This design was run with modified .lib files in place of the original ASAP7 PDK's. Gate delays, capacitances and power were changed (see the excerpt below), so these are not the results of the original ASAP7. The PDK's .lef, .gds and wire RC files are unchanged.

<file path="config.mk">
export PLATFORM = asap7
export DESIGN_NAME = phy_dly_seq_flat
export DESIGN_NICKNAME = d
export VERILOG_FILES = /design/src/rtl/phy_dly_pkg.sv /design/src/rtl/phy_dly_seq_if.sv /design/src/rtl/phy_dly_shadow.sv /design/src/rtl/phy_dly_seq.sv /design/src/flat_wrapper.sv
export SDC_FILE = /design/constraint.sdc
export NUM_CORES = 2
export LEC_CHECK = 0
export BUFFER_PORTS_ARGS = -buffer_cell BUFx2_ASAP7_75t_R
export CORE_UTILIZATION = 59
export CORNER = WC
export CTS_CLUSTER_SIZE = 8
export DETAILED_ROUTE_END_ITERATION = 16
export GPL_TIMING_DRIVEN = 1
export PLACE_DENSITY = 0.78
export SYNTH_ARGS = -nofsm -noshare
export SYNTH_HDL_FRONTEND = slang
export SYNTH_HIERARCHICAL = 1
export SYNTH_MINIMUM_KEEP_SIZE = 0
export SYNTH_SLANG_ARGS = --single-unit
export WC_NLDM_LIB_FILES = /design/modified/asap7sc7p5t_AO_RVT_SS_nldm_211120.lib /design/modified/asap7sc7p5t_INVBUF_RVT_SS_nldm_220122.lib /design/modified/asap7sc7p5t_OA_RVT_SS_nldm_211120.lib /design/modified/asap7sc7p5t_SIMPLE_RVT_SS_nldm_211120.lib /design/modified/asap7sc7p5t_SEQ_RVT_SS_nldm_220123.lib
</file>
<file path="constraint.sdc">
# times in ps, capacitances in fF
create_clock -name clk -period 4430 [get_ports clk]
set_input_delay 221.5 -clock clk [delete_from_list [all_inputs] [get_ports clk]]
set_output_delay 221.5 -clock clk [all_outputs]
set_load 0.5 [all_outputs]
</file>
<file path="src/rtl/phy_dly_pkg.sv">
// Shared constants and helpers for the DDR3 phy delay-programming sequencer.
// Contents:
//   DLY_PER_GROUP / IDX_W : 32 delay taps per group, 5-bit index within a group
//   state_t / ST_*        : sequencer FSM encoding
//   group_of()            : group-select field of a {group, index} address
package phy_dly_pkg;

    localparam int DLY_PER_GROUP = 32;
    localparam int IDX_W         = 5;

    typedef logic [1:0] state_t;

    localparam state_t ST_IDLE = 2'd0;
    localparam state_t ST_SCAN = 2'd1;
    localparam state_t ST_WAIT = 2'd2;
    localparam state_t ST_SET  = 2'd3;

    // Upper bits of a zero-extended {group, index} address.
    function automatic logic [10:0] group_of(input logic [15:0] addr);
        return addr[15:IDX_W];
    endfunction

endpackage

</file>
<file path="src/rtl/phy_dly_seq_if.sv">
// Host/lane-side bundle of the delay sequencer.
// Ports (slave = sequencer view):
//   in : cfg_we, cfg_addr, cfg_wdata, rd_addr, start, force_all
//   out: rd_data, busy, done, pending, dly_addr, dly_data, ld_delay, set
interface phy_dly_seq_if #(
    parameter int NUM_LANES = 2,
    parameter int DLY_WIDTH = 8,
    parameter int GRP_W     = $clog2(NUM_LANES + 1)
);
    logic                   cfg_we;
    logic [GRP_W+4:0]       cfg_addr;
    logic [DLY_WIDTH-1:0]   cfg_wdata;
    logic [GRP_W+4:0]       rd_addr;
    logic [DLY_WIDTH-1:0]   rd_data;
    logic                   start;
    logic                   force_all;
    logic                   busy;
    logic                   done;
    logic                   pending;
    logic [4:0]             dly_addr;
    logic [DLY_WIDTH-1:0]   dly_data;
    logic [NUM_LANES:0]     ld_delay;
    logic                   set;

    modport master (
        output cfg_we, cfg_addr, cfg_wdata, rd_addr, start, force_all,
        input  rd_data, busy, done, pending, dly_addr, dly_data, ld_delay, set
    );

    modport slave (
        input  cfg_we, cfg_addr, cfg_wdata, rd_addr, start, force_all,
        output rd_data, busy, done, pending, dly_addr, dly_data, ld_delay, set
    );
endinterface

</file>
<file path="src/rtl/phy_dly_shadow.sv">
// Shadow store of every IODELAY value with a dirty bit per entry.
// Ports:
//   clk, rst              : clock, async active-high reset (clears values and dirty bits)
//   wr_en/wr_addr/wr_data : host write; addresses in an unused group are dropped
//   scan_en/scan_addr     : sequencer visit; clears the visited dirty bit
//   scan_data/scan_dirty  : combinational view of the visited entry (pre-write value)
//   rd_addr/rd_data       : registered readback, one-cycle latency, 0 for unused groups
//   pending               : registered OR of all dirty bits
module phy_dly_shadow
    import phy_dly_pkg::*;
#(
    parameter int NUM_LANES = 2,
    parameter int DLY_WIDTH = 8,
    parameter int GRP_W     = $clog2(NUM_LANES + 1)
) (
    input  logic                   clk,
    input  logic                   rst,
    input  logic                   wr_en,
    input  logic [GRP_W+4:0]       wr_addr,
    input  logic [DLY_WIDTH-1:0]   wr_data,
    input  logic                   scan_en,
    input  logic [GRP_W+4:0]       scan_addr,
    output logic [DLY_WIDTH-1:0]   scan_data,
    output logic                   scan_dirty,
    input  logic [GRP_W+4:0]       rd_addr,
    output logic [DLY_WIDTH-1:0]   rd_data,
    output logic                   pending
);

    localparam int DEPTH = (NUM_LANES + 1) * DLY_PER_GROUP;

    logic [DLY_WIDTH-1:0] mem_r [DEPTH];
    logic [DEPTH-1:0]     dirty_r;
    logic [DLY_WIDTH-1:0] rd_data_r;
    logic                 pending_r;
    logic                 wr_ok_s;
    logic                 rd_ok_s;

    assign wr_ok_s = wr_en && (group_of(16'(wr_addr)) <= 11'(NUM_LANES));
    assign rd_ok_s = group_of(16'(rd_addr)) <= 11'(NUM_LANES);

    assign scan_data  = mem_r[scan_addr];
    assign scan_dirty = dirty_r[scan_addr];

    // Value/dirty storage; a write in the visit cycle lands after the clear so it stays dirty.
    always_ff @(posedge clk or posedge rst) begin
        if (rst) begin
            for (int i = 0; i < DEPTH; i++) begin
                mem_r[i] <= '0;
            end
            dirty_r <= '0;
        end else begin
            if (scan_en) begin
                dirty_r[scan_addr] <= 1'b0;
            end
            if (wr_ok_s) begin
                mem_r[wr_addr]   <= wr_data;
                dirty_r[wr_addr] <= 1'b1;
            end
        end
    end

    // Registered readback and pending flag.
    always_ff @(posedge clk or posedge rst) begin
        if (rst) begin
            rd_data_r <= '0;
            pending_r <= 1'b0;
        end else begin
            rd_data_r <= rd_ok_s ? mem_r[rd_addr] : '0;
            pending_r <= |dirty_r;
        end
    end

    assign rd_data = rd_data_r;
    assign pending = pending_r;

endmodule

</file>
<file path="src/rtl/phy_dly_seq.sv">
// Delay-programming sequencer: shadows all lane and cmd/addr IODELAY values
// and, on start, streams dirty (or all) entries as ld_delay strobes followed
// by a single set pulse. Pass length is fixed regardless of how many load.
// Ports:
//   clk, rst : single clk_div-rate clock, async active-high reset
//   bus      : phy_dly_seq_if.slave (config/readback, start/force_all,
//              busy/done/pending status, dly_addr/dly_data/ld_delay/set to lanes)
module phy_dly_seq
    import phy_dly_pkg::*;
#(
    parameter int NUM_LANES = 2,
    parameter int DLY_WIDTH = 8,
    parameter int SET_DELAY = 2,
    parameter int GRP_W     = $clog2(NUM_LANES + 1)
) (
    input  logic        clk,
    input  logic        rst,
    phy_dly_seq_if.slave bus
);

    localparam int NG    = NUM_LANES + 1;
    localparam int AW    = GRP_W + IDX_W;
    localparam int DEPTH = NG * DLY_PER_GROUP;
    localparam logic [AW-1:0] LAST_PTR = AW'(DEPTH - 1);

    state_t               state_r;
    logic [AW-1:0]        ptr_r;
    logic [4:0]           wait_cnt_r;
    logic                 force_r;
    logic                 busy_r;
    logic                 done_r;
    logic                 set_r;
    logic [NG-1:0]        ld_r;
    logic [4:0]           dly_addr_r;
    logic [DLY_WIDTH-1:0] dly_data_r;

    logic                 scan_en_s;
    logic [DLY_WIDTH-1:0] scan_data_s;
    logic                 scan_dirty_s;
    logic [DLY_WIDTH-1:0] rd_data_s;
    logic                 pending_s;

    assign scan_en_s = (state_r == ST_SCAN);

    phy_dly_shadow #(
        .NUM_LANES (NUM_LANES),
        .DLY_WIDTH (DLY_WIDTH),
        .GRP_W     (GRP_W)
    ) u_shadow (
        .clk        (clk),
        .rst        (rst),
        .wr_en      (bus.cfg_we),
        .wr_addr    (bus.cfg_addr),
        .wr_data    (bus.cfg_wdata),
        .scan_en    (scan_en_s),
        .scan_addr  (ptr_r),
        .scan_data  (scan_data_s),
        .scan_dirty (scan_dirty_s),
        .rd_addr    (bus.rd_addr),
        .rd_data    (rd_data_s),
        .pending    (pending_s)
    );

    // Pass FSM: scan every address once, wait SET_DELAY+1 cycles after the last visit, pulse set, then done.
    always_ff @(posedge clk or posedge rst) begin
        if (rst) begin
            state_r    <= ST_IDLE;
            ptr_r      <= '0;
            wait_cnt_r <= 5'd0;
            force_r    <= 1'b0;
            busy_r     <= 1'b0;
            done_r     <= 1'b0;
            set_r      <= 1'b0;
            ld_r       <= '0;
            dly_addr_r <= 5'd0;
            dly_data_r <= '0;
        end else begin
            ld_r   <= '0;
            set_r  <= 1'b0;
            done_r <= 1'b0;
            case (state_r)
                ST_IDLE: begin
                    if (bus.start) begin
                        state_r <= ST_SCAN;
                        busy_r  <= 1'b1;
                        force_r <= bus.force_all;
                        ptr_r   <= '0;
                    end
                end
                ST_SCAN: begin
                    // Emit the pre-write value; the shadow keeps a colliding write dirty.
                    if (scan_dirty_s || force_r) begin
                        ld_r       <= NG'(1'b1) << ptr_r[AW-1:IDX_W];
                        dly_addr_r <= ptr_r[IDX_W-1:0];
                        dly_data_r <= scan_data_s;
                    end
                    if (ptr_r == LAST_PTR) begin
                        ptr_r      <= '0;
                        wait_cnt_r <= 5'd0;
                        state_r    <= ST_WAIT;
                    end else begin
                        ptr_r <= ptr_r + AW'(1);
                    end
                end
                ST_WAIT: begin
                    // First WAIT cycle carries the last ld slot, so SET_DELAY idle cycles follow it.
                    if (wait_cnt_r == 5'(SET_DELAY)) begin
                        set_r   <= 1'b1;
                        state_r <= ST_SET;
                    end else begin
                        wait_cnt_r <= wait_cnt_r + 5'd1;
                    end
                end
                ST_SET: begin
                    done_r  <= 1'b1;
                    busy_r  <= 1'b0;
                    state_r <= ST_IDLE;
                end
                default: begin
                    state_r <= ST_IDLE;
                    busy_r  <= 1'b0;
                end
            endcase
        end
    end

    assign bus.busy     = busy_r;
    assign bus.done     = done_r;
    assign bus.set      = set_r;
    assign bus.ld_delay = ld_r;
    assign bus.dly_addr = dly_addr_r;
    assign bus.dly_data = dly_data_r;
    assign bus.rd_data  = rd_data_s;
    assign bus.pending  = pending_s;

endmodule

</file>
<file path="src/flat_wrapper.sv">
// flat-port wrapper written by rule: the top's interface ports become plain ports
module phy_dly_seq_flat import phy_dly_pkg::*;
#(
    parameter int NUM_LANES = 2,
    parameter int DLY_WIDTH = 8,
    parameter int SET_DELAY = 2,
    parameter int GRP_W     = $clog2(NUM_LANES + 1)
)
  (clk, rst, bus_cfg_we, bus_cfg_addr, bus_cfg_wdata, bus_rd_addr, bus_start, bus_force_all, bus_rd_data, bus_busy, bus_done, bus_pending, bus_dly_addr, bus_dly_data, bus_ld_delay, bus_set);
  phy_dly_seq_if #(.NUM_LANES(NUM_LANES), .DLY_WIDTH(DLY_WIDTH), .GRP_W(GRP_W)) bus_i ();
  input  logic clk;
  input  logic rst;
  input wire logic [$bits(bus_i.cfg_we)-1:0] bus_cfg_we;
  input wire logic [$bits(bus_i.cfg_addr)-1:0] bus_cfg_addr;
  input wire logic [$bits(bus_i.cfg_wdata)-1:0] bus_cfg_wdata;
  input wire logic [$bits(bus_i.rd_addr)-1:0] bus_rd_addr;
  input wire logic [$bits(bus_i.start)-1:0] bus_start;
  input wire logic [$bits(bus_i.force_all)-1:0] bus_force_all;
  output wire logic [$bits(bus_i.rd_data)-1:0] bus_rd_data;
  output wire logic [$bits(bus_i.busy)-1:0] bus_busy;
  output wire logic [$bits(bus_i.done)-1:0] bus_done;
  output wire logic [$bits(bus_i.pending)-1:0] bus_pending;
  output wire logic [$bits(bus_i.dly_addr)-1:0] bus_dly_addr;
  output wire logic [$bits(bus_i.dly_data)-1:0] bus_dly_data;
  output wire logic [$bits(bus_i.ld_delay)-1:0] bus_ld_delay;
  output wire logic [$bits(bus_i.set)-1:0] bus_set;
  assign bus_i.cfg_we = bus_cfg_we;
  assign bus_i.cfg_addr = bus_cfg_addr;
  assign bus_i.cfg_wdata = bus_cfg_wdata;
  assign bus_i.rd_addr = bus_rd_addr;
  assign bus_i.start = bus_start;
  assign bus_i.force_all = bus_force_all;
  assign bus_rd_data = bus_i.rd_data;
  assign bus_busy = bus_i.busy;
  assign bus_done = bus_i.done;
  assign bus_pending = bus_i.pending;
  assign bus_dly_addr = bus_i.dly_addr;
  assign bus_dly_data = bus_i.dly_data;
  assign bus_ld_delay = bus_i.ld_delay;
  assign bus_set = bus_i.set;
  phy_dly_seq #(.NUM_LANES(NUM_LANES), .DLY_WIDTH(DLY_WIDTH), .SET_DELAY(SET_DELAY), .GRP_W(GRP_W)) u_core (.clk(clk), .rst(rst), .bus(bus_i));
endmodule
</file>
<file path="asap7_excerpts/config.mk">
# From asap7/config.mk (excerpt)
# A value set with ?= is a default, which the design's own settings replace.
export DONT_USE_CELLS          = *x1p*_ASAP7* *xp*_ASAP7*
export DONT_USE_CELLS          += SDF* ICG*
export MIN_ROUTING_LAYER       ?= M2
export MIN_CLK_ROUTING_LAYER   ?= M4
export MAX_ROUTING_LAYER       ?= M7
</file>
<file path="asap7_excerpts/tech.lef">
# From asap7/lef/asap7_tech_1x_201209.lef (excerpt)
LAYER M1
  TYPE ROUTING ;
  DIRECTION VERTICAL ;
  PITCH 0.036 ;
  WIDTH 0.018 ;
END M1
LAYER M2
  TYPE ROUTING ;
  DIRECTION HORIZONTAL ;
  WIDTH 0.018 ;
  PITCH 0.045 0.036 ;
END M2
LAYER M3
  TYPE ROUTING ;
  DIRECTION VERTICAL ;
  PITCH 0.036 ;
  WIDTH 0.018 ;
END M3
LAYER M4
  TYPE ROUTING ;
  DIRECTION HORIZONTAL ;
  PITCH 0.048 ;
  WIDTH 0.024 ;
END M4
LAYER M5
  TYPE ROUTING ;
  DIRECTION VERTICAL ;
  PITCH 0.048 ;
  WIDTH 0.024 ;
END M5
LAYER M6
  TYPE ROUTING ;
  DIRECTION HORIZONTAL ;
  PITCH 0.064 ;
  WIDTH 0.032 ;
END M6
LAYER M7
  TYPE ROUTING ;
  DIRECTION VERTICAL ;
  PITCH 0.064 ;
  WIDTH 0.032 ;
  TYPE ROUTING ;
  DIRECTION VERTICAL ;
END M7
# From asap7/lef/asap7sc7p5t_28_R_1x_220121a.lef (excerpt)
SITE asap7sc7p5t
  CLASS CORE ;
  SIZE 0.054 BY 0.270 ;
END asap7sc7p5t
</file>
<file path="asap7_excerpts/setRC.tcl">
# From asap7/setRC.tcl (excerpt)
# Resistance in kohm and capacitance in fF, per um of wire. Final timing uses extracted values instead.
set_layer_rc -layer M2 -resistance 4.62311E-02 -capacitance 1.84542E-01
set_layer_rc -layer M3 -resistance 3.63251E-02 -capacitance 1.53955E-01
set_layer_rc -layer M4 -resistance 2.03083E-02 -capacitance 1.89434E-01
set_layer_rc -layer M5 -resistance 1.93005E-02 -capacitance 1.71593E-01
set_layer_rc -layer M6 -resistance 1.18619E-02 -capacitance 1.76146E-01
set_layer_rc -layer M7 -resistance 1.25311E-02 -capacitance 1.47030E-01
set_wire_rc -signal -resistance 3.23151E-02 -capacitance 1.73323E-01
set_wire_rc -clock -resistance 5.13971E-02 -capacitance 1.44549E-01
</file>
<file path="asap7_excerpts/modified/cells.lib">
/* modified .lib: these are not the original PDK's values */
/* Excerpt of the modified library that the flow read. It holds, for a selection of cell families,
   the type with the most instances after synthesis. It also covers part of the worst setup path
   after layout. Some of that path's arcs have their delay table, with only the index points near
   the path's slews and loads. Of an arc's conditions, only those that set its delay on the path are
   kept. Further tables are examples, with their first few index points only. All files have the
   units and conditions of the first. Everything else is left out. */
/* /design/modified/asap7sc7p5t_AO_RVT_SS_nldm_211120.lib (modified) */
library (asap7sc7p5t_AO_RVT_SS_nldm_211120) {
  delay_model : table_lookup;
  capacitive_load_unit (1,ff);
  leakage_power_unit : "1pW";
  time_unit : "1ps";
  voltage_unit : "1V";
  input_threshold_pct_fall : 50;
  input_threshold_pct_rise : 50;
  nom_voltage : 0.63;
  output_threshold_pct_fall : 50;
  output_threshold_pct_rise : 50;
  slew_lower_threshold_pct_fall : 10;
  slew_lower_threshold_pct_rise : 10;
  slew_upper_threshold_pct_fall : 90;
  slew_upper_threshold_pct_rise : 90;
  lu_table_template (delay_template_7x7_x1) {
    variable_1 : input_net_transition;
    variable_2 : total_output_net_capacitance;
  }
  cell (AO21x1_ASAP7_75t_R) {
    area : 0.08748;
    leakage_power () {
      value : 2154.02;
    }
    pin (Y) {
      direction : output;
      function : "(A1 * A2) + (B)";
    }
    pin (A1) {
      direction : input;
      capacitance : 0.483636;
    }
    pin (A2) {
      direction : input;
      capacitance : 0.496557;
    }
    pin (B) {
      direction : input;
      capacitance : 0.497393;
    }
  }
  cell (AO33x2_ASAP7_75t_R) {
    area : 0.1458;
    pin (Y) {
      direction : output;
      function : "(A1 * A2 * A3) + (B1 * B2 * B3)";
      timing () {
        related_pin : "B1";
        timing_sense : positive_unate;
        timing_type : combinational;
        when : "(A1 * A2 * !A3 * B2 * B3)";
        cell_fall (delay_template_7x7_x1) {
          index_1 ("20, 40, 80, 160");
          index_2 ("1.44, 2.88");
          values ( \
            "49.8302, 55.0695", \
            "54.8212, 60.0895", \
            "64.8463, 70.0897", \
            "81.6205, 87.1609" \
          );
        }
      }
    }
    pin (A1) {
      direction : input;
      capacitance : 0.429729;
    }
    pin (A2) {
      direction : input;
      capacitance : 0.37137;
    }
    pin (A3) {
      direction : input;
      capacitance : 0.403048;
    }
    pin (B1) {
      direction : input;
      capacitance : 0.460741;
    }
    pin (B2) {
      direction : input;
      capacitance : 0.40645;
    }
    pin (B3) {
      direction : input;
      capacitance : 0.425945;
    }
  }
}
/* /design/modified/asap7sc7p5t_INVBUF_RVT_SS_nldm_220122.lib (modified) */
library (asap7sc7p5t_INVBUF_RVT_SS_nldm_211120) {
  lu_table_template (delay_template_7x7_x1) {
    variable_1 : input_net_transition;
    variable_2 : total_output_net_capacitance;
  }
  cell (BUFx2_ASAP7_75t_R) {
    area : 0.0729;
    leakage_power () {
      value : 2376.23;
    }
    pin (Y) {
      direction : output;
      function : "A";
    }
    pin (A) {
      direction : input;
      capacitance : 0.602735;
    }
  }
  cell (BUFx3_ASAP7_75t_R) {
    area : 0.08748;
    pin (Y) {
      direction : output;
      function : "A";
      timing () {
        related_pin : "A";
        timing_sense : positive_unate;
        timing_type : combinational;
        cell_rise (delay_template_7x7_x1) {
          index_1 ("160, 320");
          index_2 ("23.04, 46.08, 92.16");
          values ( \
            "80.5532, 117.893, 192.803", \
            "95.2158, 132.667, 207.957" \
          );
        }
      }
    }
    pin (A) {
      direction : input;
      capacitance : 0.699371;
    }
  }
  cell (INVx1_ASAP7_75t_R) {
    area : 0.04374;
    leakage_power () {
      value : 473.796;
    }
    pin (Y) {
      direction : output;
      function : "!A";
    }
    pin (A) {
      direction : input;
      capacitance : 0.677156;
    }
  }
  cell (INVx4_ASAP7_75t_R) {
    area : 0.08748;
    pin (Y) {
      direction : output;
      function : "!A";
      timing () {
        related_pin : "A";
        timing_sense : negative_unate;
        timing_type : combinational;
        cell_rise (delay_template_7x7_x1) {
          index_1 ("40, 80, 160, 320");
          index_2 ("23.04, 46.08, 92.16, 184.32");
          values ( \
            "32.8927, 55.266, 99.678, 188.437", \
            "42.0695, 64.1904, 108.383, 197", \
            "57.3058, 82.6146, 126.664, 215.155", \
            "77.1588, 112.31, 163.417, 252.316" \
          );
        }
      }
    }
    pin (A) {
      direction : input;
      capacitance : 2.54;
    }
  }
}
/* /design/modified/asap7sc7p5t_OA_RVT_SS_nldm_211120.lib (modified) */
library (asap7sc7p5t_OA_RVT_SS_nldm_211120) {
  lu_table_template (delay_template_7x7_x1) {
    variable_1 : input_net_transition;
    variable_2 : total_output_net_capacitance;
  }
  power_lut_template (power_template_7x7_x1) {
    variable_1 : input_transition_time;
    variable_2 : total_output_net_capacitance;
  }
  cell (OA21x2_ASAP7_75t_R) {
    area : 0.10206;
    leakage_power () {
      value : 2146.28;
    }
    pin (Y) {
      direction : output;
      function : "(A1 * B) + (A2 * B)";
      timing () {
        related_pin : "B";
        timing_sense : positive_unate;
        timing_type : combinational;
        when : "(A1 * !A2)";
        cell_fall (delay_template_7x7_x1) {
          index_1 ("5, 10, 20, 40");
          index_2 ("1.44, 2.88");
          values ( \
            "20.2068, 23.8425", \
            "21.5808, 25.2149", \
            "24.6081, 28.2458", \
            "30.2278, 33.9" \
          );
        }
      }
      internal_power () {
        related_pin : "B";
        when : "(!A1 * A2)";
        rise_power (power_template_7x7_x1) {
          index_1 ("5, 10, 20");
          index_2 ("1.44, 2.88, 5.76");
          values ( \
            "0.176197, 0.183937, 0.191149", \
            "0.173732, 0.181199, 0.188535", \
            "0.169568, 0.17633, 0.183656" \
          );
        }
      }
    }
    pin (A1) {
      direction : input;
      capacitance : 0.477095;
    }
    pin (A2) {
      direction : input;
      capacitance : 0.504919;
    }
    pin (B) {
      direction : input;
      capacitance : 0.494395;
    }
  }
}
/* /design/modified/asap7sc7p5t_SIMPLE_RVT_SS_nldm_211120.lib (modified) */
library (asap7sc7p5t_SIMPLE_RVT_SS_nldm_211120) {
  lu_table_template (delay_template_7x7_x1) {
    variable_1 : input_net_transition;
    variable_2 : total_output_net_capacitance;
  }
  power_lut_template (power_template_7x7_x1) {
    variable_1 : input_transition_time;
    variable_2 : total_output_net_capacitance;
  }
  cell (AND3x1_ASAP7_75t_R) {
    area : 0.08748;
    leakage_power () {
      value : 1055.46;
    }
    pin (Y) {
      direction : output;
      function : "(A * B * C)";
      timing () {
        related_pin : "A";
        timing_sense : positive_unate;
        timing_type : combinational;
        cell_rise (delay_template_7x7_x1) {
          index_1 ("5, 10, 20");
          index_2 ("0.72, 1.44, 2.88");
          values ( \
            "16.8288, 19.8902, 25.2012", \
            "17.464, 20.5073, 25.8336", \
            "18.9201, 21.9724, 27.2949" \
          );
        }
      }
    }
    pin (A) {
      direction : input;
      capacitance : 0.658402;
    }
    pin (B) {
      direction : input;
      capacitance : 0.61336;
    }
    pin (C) {
      direction : input;
      capacitance : 0.612412;
    }
  }
  cell (NAND2x1_ASAP7_75t_R) {
    area : 0.08748;
    leakage_power () {
      value : 1172.88;
    }
    pin (Y) {
      direction : output;
      function : "(!A) + (!B)";
      timing () {
        related_pin : "B";
        timing_sense : negative_unate;
        timing_type : combinational;
        cell_fall (delay_template_7x7_x1) {
          index_1 ("80, 160, 320");
          index_2 ("0.72, 1.44");
          values ( \
            "14.6625, 19.1548", \
            "18.4424, 24.7207", \
            "22.5225, 31.0819" \
          );
        }
      }
      internal_power () {
        related_pin : "B";
        rise_power (power_template_7x7_x1) {
          index_1 ("5, 10");
          index_2 ("0.72, 1.44");
          values ( \
            "0.145544, 0.150096", \
            "0.139566, 0.145267" \
          );
        }
      }
    }
    pin (A) {
      direction : input;
      capacitance : 1.01739;
    }
    pin (B) {
      direction : input;
      capacitance : 1.01689;
    }
  }
  cell (NOR2x1_ASAP7_75t_R) {
    area : 0.08748;
    leakage_power () {
      value : 1636.56;
    }
    pin (Y) {
      direction : output;
      function : "(!A * !B)";
      timing () {
        related_pin : "A";
        timing_sense : negative_unate;
        timing_type : combinational;
        cell_rise (delay_template_7x7_x1) {
          index_1 ("5, 10, 20");
          index_2 ("0.72, 1.44");
          values ( \
            "9.2035, 12.2726", \
            "10.2807, 13.3725", \
            "12.1455, 15.2604" \
          );
        }
      }
    }
    pin (A) {
      direction : input;
      capacitance : 0.883793;
    }
    pin (B) {
      direction : input;
      capacitance : 0.898315;
    }
  }
  cell (OR2x2_ASAP7_75t_R) {
    area : 0.08748;
    pin (Y) {
      direction : output;
      function : "(A) + (B)";
      timing () {
        related_pin : "A";
        timing_sense : positive_unate;
        timing_type : combinational;
        cell_fall (delay_template_7x7_x1) {
          index_1 ("5, 10, 20, 40");
          index_2 ("1.44, 2.88");
          values ( \
            "31.9338, 36.6243", \
            "33.1756, 37.8909", \
            "35.4706, 40.1843", \
            "39.8551, 44.5388" \
          );
        }
      }
    }
    pin (A) {
      direction : input;
      capacitance : 0.430461;
    }
    pin (B) {
      direction : input;
      capacitance : 0.443007;
    }
  }
  cell (OR4x1_ASAP7_75t_R) {
    area : 0.10206;
    leakage_power () {
      value : 671.418;
    }
    pin (Y) {
      direction : output;
      function : "(A) + (B) + (C) + (D)";
    }
    pin (A) {
      direction : input;
      capacitance : 0.504129;
    }
    pin (B) {
      direction : input;
      capacitance : 0.463991;
    }
    pin (C) {
      direction : input;
      capacitance : 0.460326;
    }
    pin (D) {
      direction : input;
      capacitance : 0.477701;
    }
  }
  cell (TIEHIx1_ASAP7_75t_R) {
    area : 0.04374;
    leakage_power () {
      value : 0.959242;
    }
    pin (H) {
      direction : output;
      function : "1";
    }
  }
  cell (XOR2x2_ASAP7_75t_R) {
    area : 0.16038;
    leakage_power () {
      value : 4048.58;
    }
    pin (Y) {
      direction : output;
      function : "(A * !B) + (!A * B)";
      timing () {
        related_pin : "A";
        timing_sense : positive_unate;
        timing_type : combinational;
        when : "!B";
        cell_rise (delay_template_7x7_x1) {
          index_1 ("5, 10");
          index_2 ("1.44, 2.88, 5.76");
          values ( \
            "22.6776, 26.8692, 34.0913", \
            "23.6776, 27.8602, 35.0772" \
          );
        }
      }
    }
    pin (A) {
      direction : input;
      capacitance : 0.79642;
    }
    pin (B) {
      direction : input;
      capacitance : 0.847087;
    }
  }
}
/* /design/modified/asap7sc7p5t_SEQ_RVT_SS_nldm_220123.lib (modified) */
library (asap7sc7p5t_SEQ_RVT_SS_nldm_220123) {
  lu_table_template (delay_template_7x7) {
    variable_1 : input_net_transition;
    variable_2 : total_output_net_capacitance;
  }
  power_lut_template (passive_power_template_7x1) {
    variable_1 : input_transition_time;
  }
  cell (DFFASRHQNx1_ASAP7_75t_R) {
    area : 0.37908;
    leakage_power () {
      value : 2642.9;
    }
    pin (QN) {
      direction : output;
      function : "IQN";
      timing () {
        related_pin : "CLK";
        timing_sense : non_unate;
        timing_type : rising_edge;
        cell_fall (delay_template_7x7) {
          index_1 ("5, 10, 20");
          index_2 ("5.76, 11.52");
          values ( \
            "89.5997, 113.119", \
            "90.9259, 114.471", \
            "93.5842, 117.115" \
          );
        }
      }
    }
    pin (CLK) {
      direction : input;
      capacitance : 0.403603;
      internal_power () {
        when : "(!D * !RESETN * !SETN * !QN)";
        rise_power (passive_power_template_7x1) {
          index_1 ("5, 10");
          values ( \
            "0.180428, 0.179092" \
          );
        }
      }
    }
    pin (D) {
      direction : input;
      capacitance : 0.490864;
    }
    pin (RESETN) {
      direction : input;
      capacitance : 0.654743;
    }
    pin (SETN) {
      direction : input;
      capacitance : 0.954561;
    }
    ff (IQN,IQNN) {
      clear : "!SETN";
      clocked_on : "CLK";
      next_state : "!D";
      preset : "!RESETN";
    }
  }
}
</file>
# results with the modified .lib
; ---- Yosys cells after proc, flatten, opt, wreduce, memory -nomap -nowiden
; Cells that the tools add are included.
; Widths: inputs -> output; s select.
[word_totals]
out_inout_bits = 28
ff_bits = 907
elab_cells = 188
[classes]
n_lt_le_gt_ge = 10
bitwise = 6
n_addsub = 2
eq_ne = 9
n_reduce_logical = 16
mux = 35
shift = 1
[op_table]
columns = op, count
row1 = $bwmux 768, 1
row2 = $mux 96, 2
row3 = $bmux 8 s7, 2
row4 = $and 96x96->96, 1
row5 = $not 96->96, 1
row6 = $or 96x96->96, 1
row7 = $reduce_or 96->1, 1
row8 = $demux 8 s7, 1
row9 = $mux 8, 6
row10 = $ge 8x8->1 const B, 3
row11 = $not 7->8, 3
row12 = $lt 7x8->1 const B, 2
row13 = $demux 1 s7, 2
row14 = $ge 7x1->1 const B, 2
row15 = $mux 7, 2
row16 = $pmux 7 s2, 1
row17 = $mux 5, 2
row18 = $pmux 5 s2, 1
row19 = $lt 8x1->1 const B, 1
row20 = $pmux 2 s4, 1
row21 = $reduce_and 2->1, 4
row22 = $add 7x1->7 const B, 1
row23 = $bmux 1 s7, 1
row24 = $eq 7x7->1 const B, 1
row25 = other kinds (17), 36

; ---- Longest topological paths before layout
[logic_depth]
depth_word = 9
ltp_mapped = 15

; ---- Cells and area by module
; Netlist, hierarchy kept.
[by_module_without_submodules]
columns = module, area_per_inst_um2, cells_each, seq_area_each_um2, instances
row1 = phy_dly_shadow, 793.998, 6041, 330.937, 1
row2 = phy_dly_seq, 23.386, 159, 12.889, 1

; ---- Least setup slack after synthesis
; Ideal clock, no wire load.
[synth_timing]
kind = reg2reg
from = reg u_core.ptr_r[0]
to = reg u_core.dly_addr_r[0] (netlist: u_core/bus.dly_addr[0])
setup_ps = 23.9
required_time_ps = 4406.1
period_less_slack_ps = 565.6
slack_ps = 3864.4
path_stages_with_launch = 16
arrival_ps = 541.6
path_cell_list = DFFASRHQNx1 -> INVx1 -> BUFx12f -> BUFx12f -> BUFx2 -> NAND2x1 -> OA211x2 -> OR4x1 -> AO22x1 -> OR3x1 -> AO221x1 -> BUFx2 -> OA211x2 -> BUFx2 -> NAND2x1 -> OA21x2
[synth_between]
elab_chain_len = 4
[synth_rtl]
columns = element, line_no
row1 = "start, declared", phy_dly_seq.sv:27  ; logic [AW-1:0] ptr_r;
row2 = "start signal, assigned", phy_dly_seq.sv:102  ; ptr_r <= ptr_r + AW'(1);
row3 = $bmux 1 s7, phy_dly_shadow.sv:43  ; assign scan_dirty = dirty_r[scan_addr];
row4 = $mux 1 (implied by the code), phy_dly_shadow.sv:43
row5 = named net u_core.scan_dirty_s, phy_dly_seq.sv:39  ; logic scan_dirty_s;
row6 = $logic_or 1x1->1, phy_dly_seq.sv:92  ; if (scan_dirty_s || force_r) begin
row7 = $reduce_and 2->1 (no line), --
row8 = "end signal, assigned", phy_dly_seq.sv:94  ; dly_addr_r <= ptr_r[IDX_W-1:0];
row9 = "end, declared", phy_dly_seq.sv:34  ; logic [4:0] dly_addr_r;
; The timed path passes the listed nets, and every way through them passes these cells. The select of a mux whose other input is x is not followed.
; A chain may end at the register's enable or synchronous reset.

; ---- Worst setup path after layout
[layout_timing]
from = reg u_core.ptr_r[0]
to = reg u_core.dly_data_r[5] (netlist: u_core/bus.dly_data[5])
[layout_between]
elab_chain_len = 4
[layout_rtl]
columns = element, line_no
row1 = $not 7->8 (implied by the code), phy_dly_shadow.sv:42  ; assign scan_data = mem_r[scan_addr];
row2 = $bmux 8 s7, phy_dly_shadow.sv:42
row3 = $mux 8 (implied by the code) (2 in series), phy_dly_shadow.sv:42
row4 = named net u_core.scan_data_s[5], phy_dly_seq.sv:38  ; logic [DLY_WIDTH-1:0] scan_data_s;
row5 = "end signal, assigned", phy_dly_seq.sv:95  ; dly_data_r <= scan_data_s;
row6 = "end, declared", phy_dly_seq.sv:35  ; logic [DLY_WIDTH-1:0] dly_data_r;
; The timed path passes the listed nets, and every way through them passes these cells. The select of a mux whose other input is x is not followed.

; ---- The excerpt's cells in the synthesized netlist
[synth_cells_by_type]
columns = cell_type, count, total_area_um2
row1 = NAND2x1, 1490, 130.345
row2 = DFFASRHQNx1, 907, 343.826
row3 = OA21x2, 840, 85.730
row4 = INVx1, 562, 24.582
row5 = BUFx2, 521, 37.981
row6 = AO21x1, 446, 39.016
row7 = OR4x1, 158, 16.125
row8 = NOR2x1, 82, 7.173
row9 = OR2x2, 59, 5.161
row10 = AND3x1, 50, 4.374
row11 = BUFx3, 49, 4.287
row12 = AO33x2, 14, 2.041
row13 = XOR2x2, 2, 0.321
row14 = TIEHIx1, 2, 0.087
row15 = INVx4, 1, 0.087
row16 = types not in the excerpt (23), 1017, 116.246
row17 = all cells, 6200, 817.384

; ---- Cell delays on the worst setup path of the routed design
; Extracted parasitics: loads include the wires, and delays are computed at the effective capacitance, not at the whole load.
[layout_path_start]
kind = reg2reg
launch_clock_arrival_ps = 132.2
[layout_path_arcs]
columns = cell_type, arc, edges, input_wire_delay_ps, input_transition_ps, load_cap_fF, arc_delay_ps
row1 = DFFASRHQNx1, CLK->QN, rise->fall, 0.0, 10.1, 7.97, 99.4
row2 = INVx4, A->Y, fall->rise, 1.3, 81.1, 64.41, 53.0
row3 = BUFx3, A->Y, rise->rise, 20.8, 175.8, 54.80, 110.9
row4 = BUFx5, A->Y, rise->rise, 40.2, 254.9, 82.94, 98.0
row5 = NAND2x1, B->Y, rise->fall, 113.3, 389.4, 0.68, 23.7
row6 = AO33x2, B1->Y, fall->fall, 0.1, 42.6, 1.14, 54.3
row7 = OR3x1, A->Y, fall->fall, 0.2, 20.5, 1.99, 47.0
row8 = AO222x2, C1->Y, fall->fall, 0.3, 29.1, 1.43, 53.8
row9 = OR4x1, B->Y, fall->fall, 0.2, 20.2, 1.00, 52.9
row10 = OR3x1, A->Y, fall->fall, 0.1, 22.6, 0.54, 38.3
row11 = OR2x2, A->Y, fall->fall, 0.0, 15.0, 0.60, 31.6
row12 = OA21x2, B->Y, fall->fall, 0.0, 12.6, 0.77, 20.7
[layout_path_end]
arrival_ps = 992.3
required_time_ps = 4546.5
slack_ps = 3554.1

# results with the modified .lib
==> impl_metrics.env <==
export IMPL_fp_row_count=137
export IMPL_postSynthCellCount=6200
export IMPL_cp_cell_sequence="INVx4 > BUFx3 > BUFx5 > NAND2x1 > AO33x2 > OR3x1 > AO222x2 > OR4x1 > OR3x1 > OR2x2 > OA21x2"
export IMPL_finalPower_uw=787
export IMPL_synth_comb_area_leader="compound AO/OA/AOI/OAI gates"
export IMPL_crit_path_end_kind="flip-flop"
export IMPL_final_common_cell="NAND2x1"
export IMPL_synth_area_leader_cell="DFFASRHQNx1"
export IMPL_worst_hold_slack_ps=61.8
export IMPL_fin_crit_sh=0.198
export IMPL_synth_ff_type="DFFASRHQNx1"
export IMPL_clock_sinks=907
export IMPL_ys_seq_area_frac=0.421
export IMPL_gp_congestion=0.692
export IMPL_violations="slew limit"
export IMPL_critPathBufInv=3
export IMPL_synth_top_cell_area_share=0.421
export IMPL_cts_tree="done"
export IMPL_finClkSkew_ps=12.2
export IMPL_dr_wl_m4_um=5070
export IMPL_synthXorXnorAreaFrac=0.000392
export IMPL_final_cell_mix="1490 x NAND2x1, 907 x DFFASRHQNx1, 907 x TIEHIx1, 840 x OA21x2, 700 x OA211x2"
export IMPL_worst_path_largest_cell_delay_ps=111
export IMPL_synthAdderAreaFrac=0
export IMPL_clk_pin_slew_ps=10
export IMPL_ctsResizeCount=0
export IMPL_grt_max_degree=164
export IMPL_grt_util_m3=0.362
export IMPL_area_growth_pct=7.49
export IMPL_io_pins=55
export IMPL_hpwl_um=15300
export IMPL_cts_buffers_inserted=131
export IMPL_r2r_end="u_core/bus.dly_data[5]$_DFFE_PP0P_"
export IMPL_fin_area_um2=879
export IMPL_async_flop_share=1.00
export IMPL_cp_top_family="buffers and inverters"
export IMPL_viasPerCell=9.11
export IMPL_cap_violations=0
export IMPL_placed_area_um2=833
export IMPL_hp_start="u_core/bus.busy$_DFFE_PP0P_"
export IMPL_diodes=0
export IMPL_drt_drc_violations_left=0
export IMPL_grt_pass1_wl_um=34400
export IMPL_clock_tree_root_cell="BUFx8"
export IMPL_place_ws_ps=3499
export IMPL_relSlewSlack=-0.217
export IMPL_worst_path_most_repeated_cell="OR3x1"
export IMPL_cts_hold_buf=0
export IMPL_synth_compound_gate_area_share=0.271
export IMPL_die_w_um=39.2
export IMPL_vias=65000
export IMPL_cts_setup_buffers=0
export IMPL_fin_ws_ps=3554
export IMPL_fmax_ghz=1.14
export IMPL_worstPathRequired_ps=4546
export IMPL_cts_buffer_depth=3
export IMPL_setup_viol=0
export IMPL_routed_wl_um=24300
export IMPL_finalHoldViolCount=0
export IMPL_hold_path_class="flip-flop to flip-flop"
export IMPL_slowest_stage="BUFx3"
export IMPL_r2r_cells=11
export IMPL_core_area_um2=1370
export IMPL_outcome="finished with violations"
export IMPL_grt_overflow=0
export IMPL_route_layer_m2_wl_um=6760
export IMPL_worst_hold_path_endpoint="u_core/bus.busy$_DFFE_PP0P_"
export IMPL_drive_above_1_share=0.284
export IMPL_clock_latency_ps=135
export IMPL_cp_max_fo=91
export IMPL_rsz0062_at_grt="false"
export IMPL_period_minus_slack_ps=876
export IMPL_drv_slew=140
export IMPL_grtUsageTotal=0.185
export IMPL_die_area_um2=1540
export IMPL_drtIter0Drc=2315
export IMPL_grt_pass1_vias=54100
export IMPL_first_pass_iters=5
export IMPL_r2r_slack_ps=3554
export IMPL_m2_usage=0.409
export IMPL_crit_arrival_ps=992
export IMPL_ys_ff_latch=907
export IMPL_setup_tns_final_ps=0
export IMPL_powerDensity_nw_per_um2=895
export IMPL_ys_types=38
export IMPL_leakagePower_uw=8.08
export IMPL_grt_busiest_layer="M2"
export IMPL_ir_drop_mv=0.845
export IMPL_yosys_top_cells_area="DFFASRHQNx1 42%, NAND2x1 16%, OA21x2 10%"
export IMPL_ant_nets=0
export IMPL_use_m4=0.0931
export IMPL_tightestPinTransition_ps=389
export IMPL_start_kind="flip-flop"
export IMPL_io_buffers=54
export IMPL_start_util=0.595
export IMPL_critPathKind="flip-flop to flip-flop"
export IMPL_syn_avg_cell_area_um2=0.132
export IMPL_cts_htree_levels=4
export IMPL_netlist_area_um2=817
export IMPL_r2r_start="u_core/ptr_r[0]$_DFFE_PP0P_"
export IMPL_fin_nets=6809
export IMPL_chipHeight_um=39.2
export IMPL_hold_path_cell_count=1
export IMPL_dr_wl_m3_um=11400
export IMPL_synth_simple_area_share=0.223
export IMPL_wl_per_cell_um=3.41
export IMPL_yosysWarnings=34
[synth_stat cells, types with 2 or more instances]
library cell  instances
NOR2x1               82
BUFx3                49
AND2x2               30
AO22x1               28
INVx1               562
BUFx2               521
OR3x1               106
NAND2x1            1490
AND3x1               50
OR5x1                 6
AO21x1              446
AOI211x1              4
BUFx12f               4
OA211x2             700
DFFASRHQNx1         907
AO222x2               6
AO221x1              13
XOR2x2                2
AO32x1               37
OR2x2                59
BUFx4f                5
OA21x2              840
AND4x1               44
TIEHIx1               2
AO33x2               14
OAI21x1               8
OR4x1               158
BUFx6f                3
AND5x1               15
[power by group]
part	leakage (uW)	total [uW]	switching [uW]	internal, uW
Sequential	1.63	193	23.7	168
Clock	1.23	285	87.9	195
Combinational	5.22	309	158	146
Total	8.08	787	269	509
[worst reg2reg max path, stage delays in order, from the launching register on]
cell	delay [ps]
DFFASRHQNx1	99
INVx4	54
BUFx3	132
BUFx5	138
NAND2x1	137
AO33x2	54
OR3x1	47
AO222x2	54
OR4x1	53
OR3x1	38
OR2x2	32
OA21x2	21
[cells by family after synthesis]
family,Yosys count
and+or+nand+nor,2044
buffers and inverters,1146
xor gates and xnor gates,2
other,2
AOI/OAI and AO/OA,2099
DFF,907
[per-stage QoR]
| stage | util | std cells |
|---|---|---|
| after floorplan | - | 7105 |
| after global placement | 0.606 | 6992 |
| after detailed placement | 0.606 | 6992 |
| after CTS | 0.639 | 7134 |
| after global routing | 0.639 | 7134 |
| final | 0.639 | 7134 |
[state kept, by name, indices dropped and copies added, names as in the netlist]
name	cells
u_core/u_shadow/mem_r	768
u_core/u_shadow/dirty_r	96
u_core/bus.dly_data	8
u_core/u_shadow/rd_data	8
u_core/ptr_r	7
u_core/bus.dly_addr	5
u_core/wait_cnt_r	5
u_core/bus.ld_delay	3
u_core/state_r	2
u_core/bus.busy	1
u_core/bus.done	1
u_core/bus.set	1
u_core/force_r	1
u_core/u_shadow/pending	1
[how the worst max path moves through the flow]
stage	start	end	slack, ps	cells after the start
after global routing	u_core/ptr_r[2]$_DFFE_PP0P_	u_core/bus.dly_addr[4]$_DFFE_PP0P_	3580	12
final	u_core/ptr_r[0]$_DFFE_PP0P_	u_core/bus.dly_data[5]$_DFFE_PP0P_	3554	11
after global placement	bus_rd_addr[1]	u_core/u_shadow/rd_data[7]$_DFF_PP0_	3512	11
after detailed placement	bus_rd_addr[1]	u_core/u_shadow/rd_data[7]$_DFF_PP0_	3499	11
after floorplan	rst	u_core/u_shadow/dirty_r[0]$_DFF_PP0_	1873	1
after CTS	u_core/ptr_r[2]$_DFFE_PP0P_	u_core/bus.dly_addr[3]$_DFFE_PP0P_	3599	12
[final cells by class]
cell class | count | area (um2)
Fill cell | 7083 | 496
Multi-Input combinational cell | 4145 | 404
Sequential cell | 907 | 344
Clock buffer | 138 | 44.1
Tie cell | 907 | 39.7
Inverter | 564 | 24.9
Timing Repair Buffer | 126 | 10.5
Tap cell | 343 | 10.0
Clock inverter | 4 | 1.09
[metal layers]
layer,part of all wire,vias up
M7,0,-
M6,0.00095,2
M5,0.044,33
M4,0.21,763
M3,0.47,7416
M2,0.28,35400
M1,-,21300
Power figures use the tool's default switching activity.
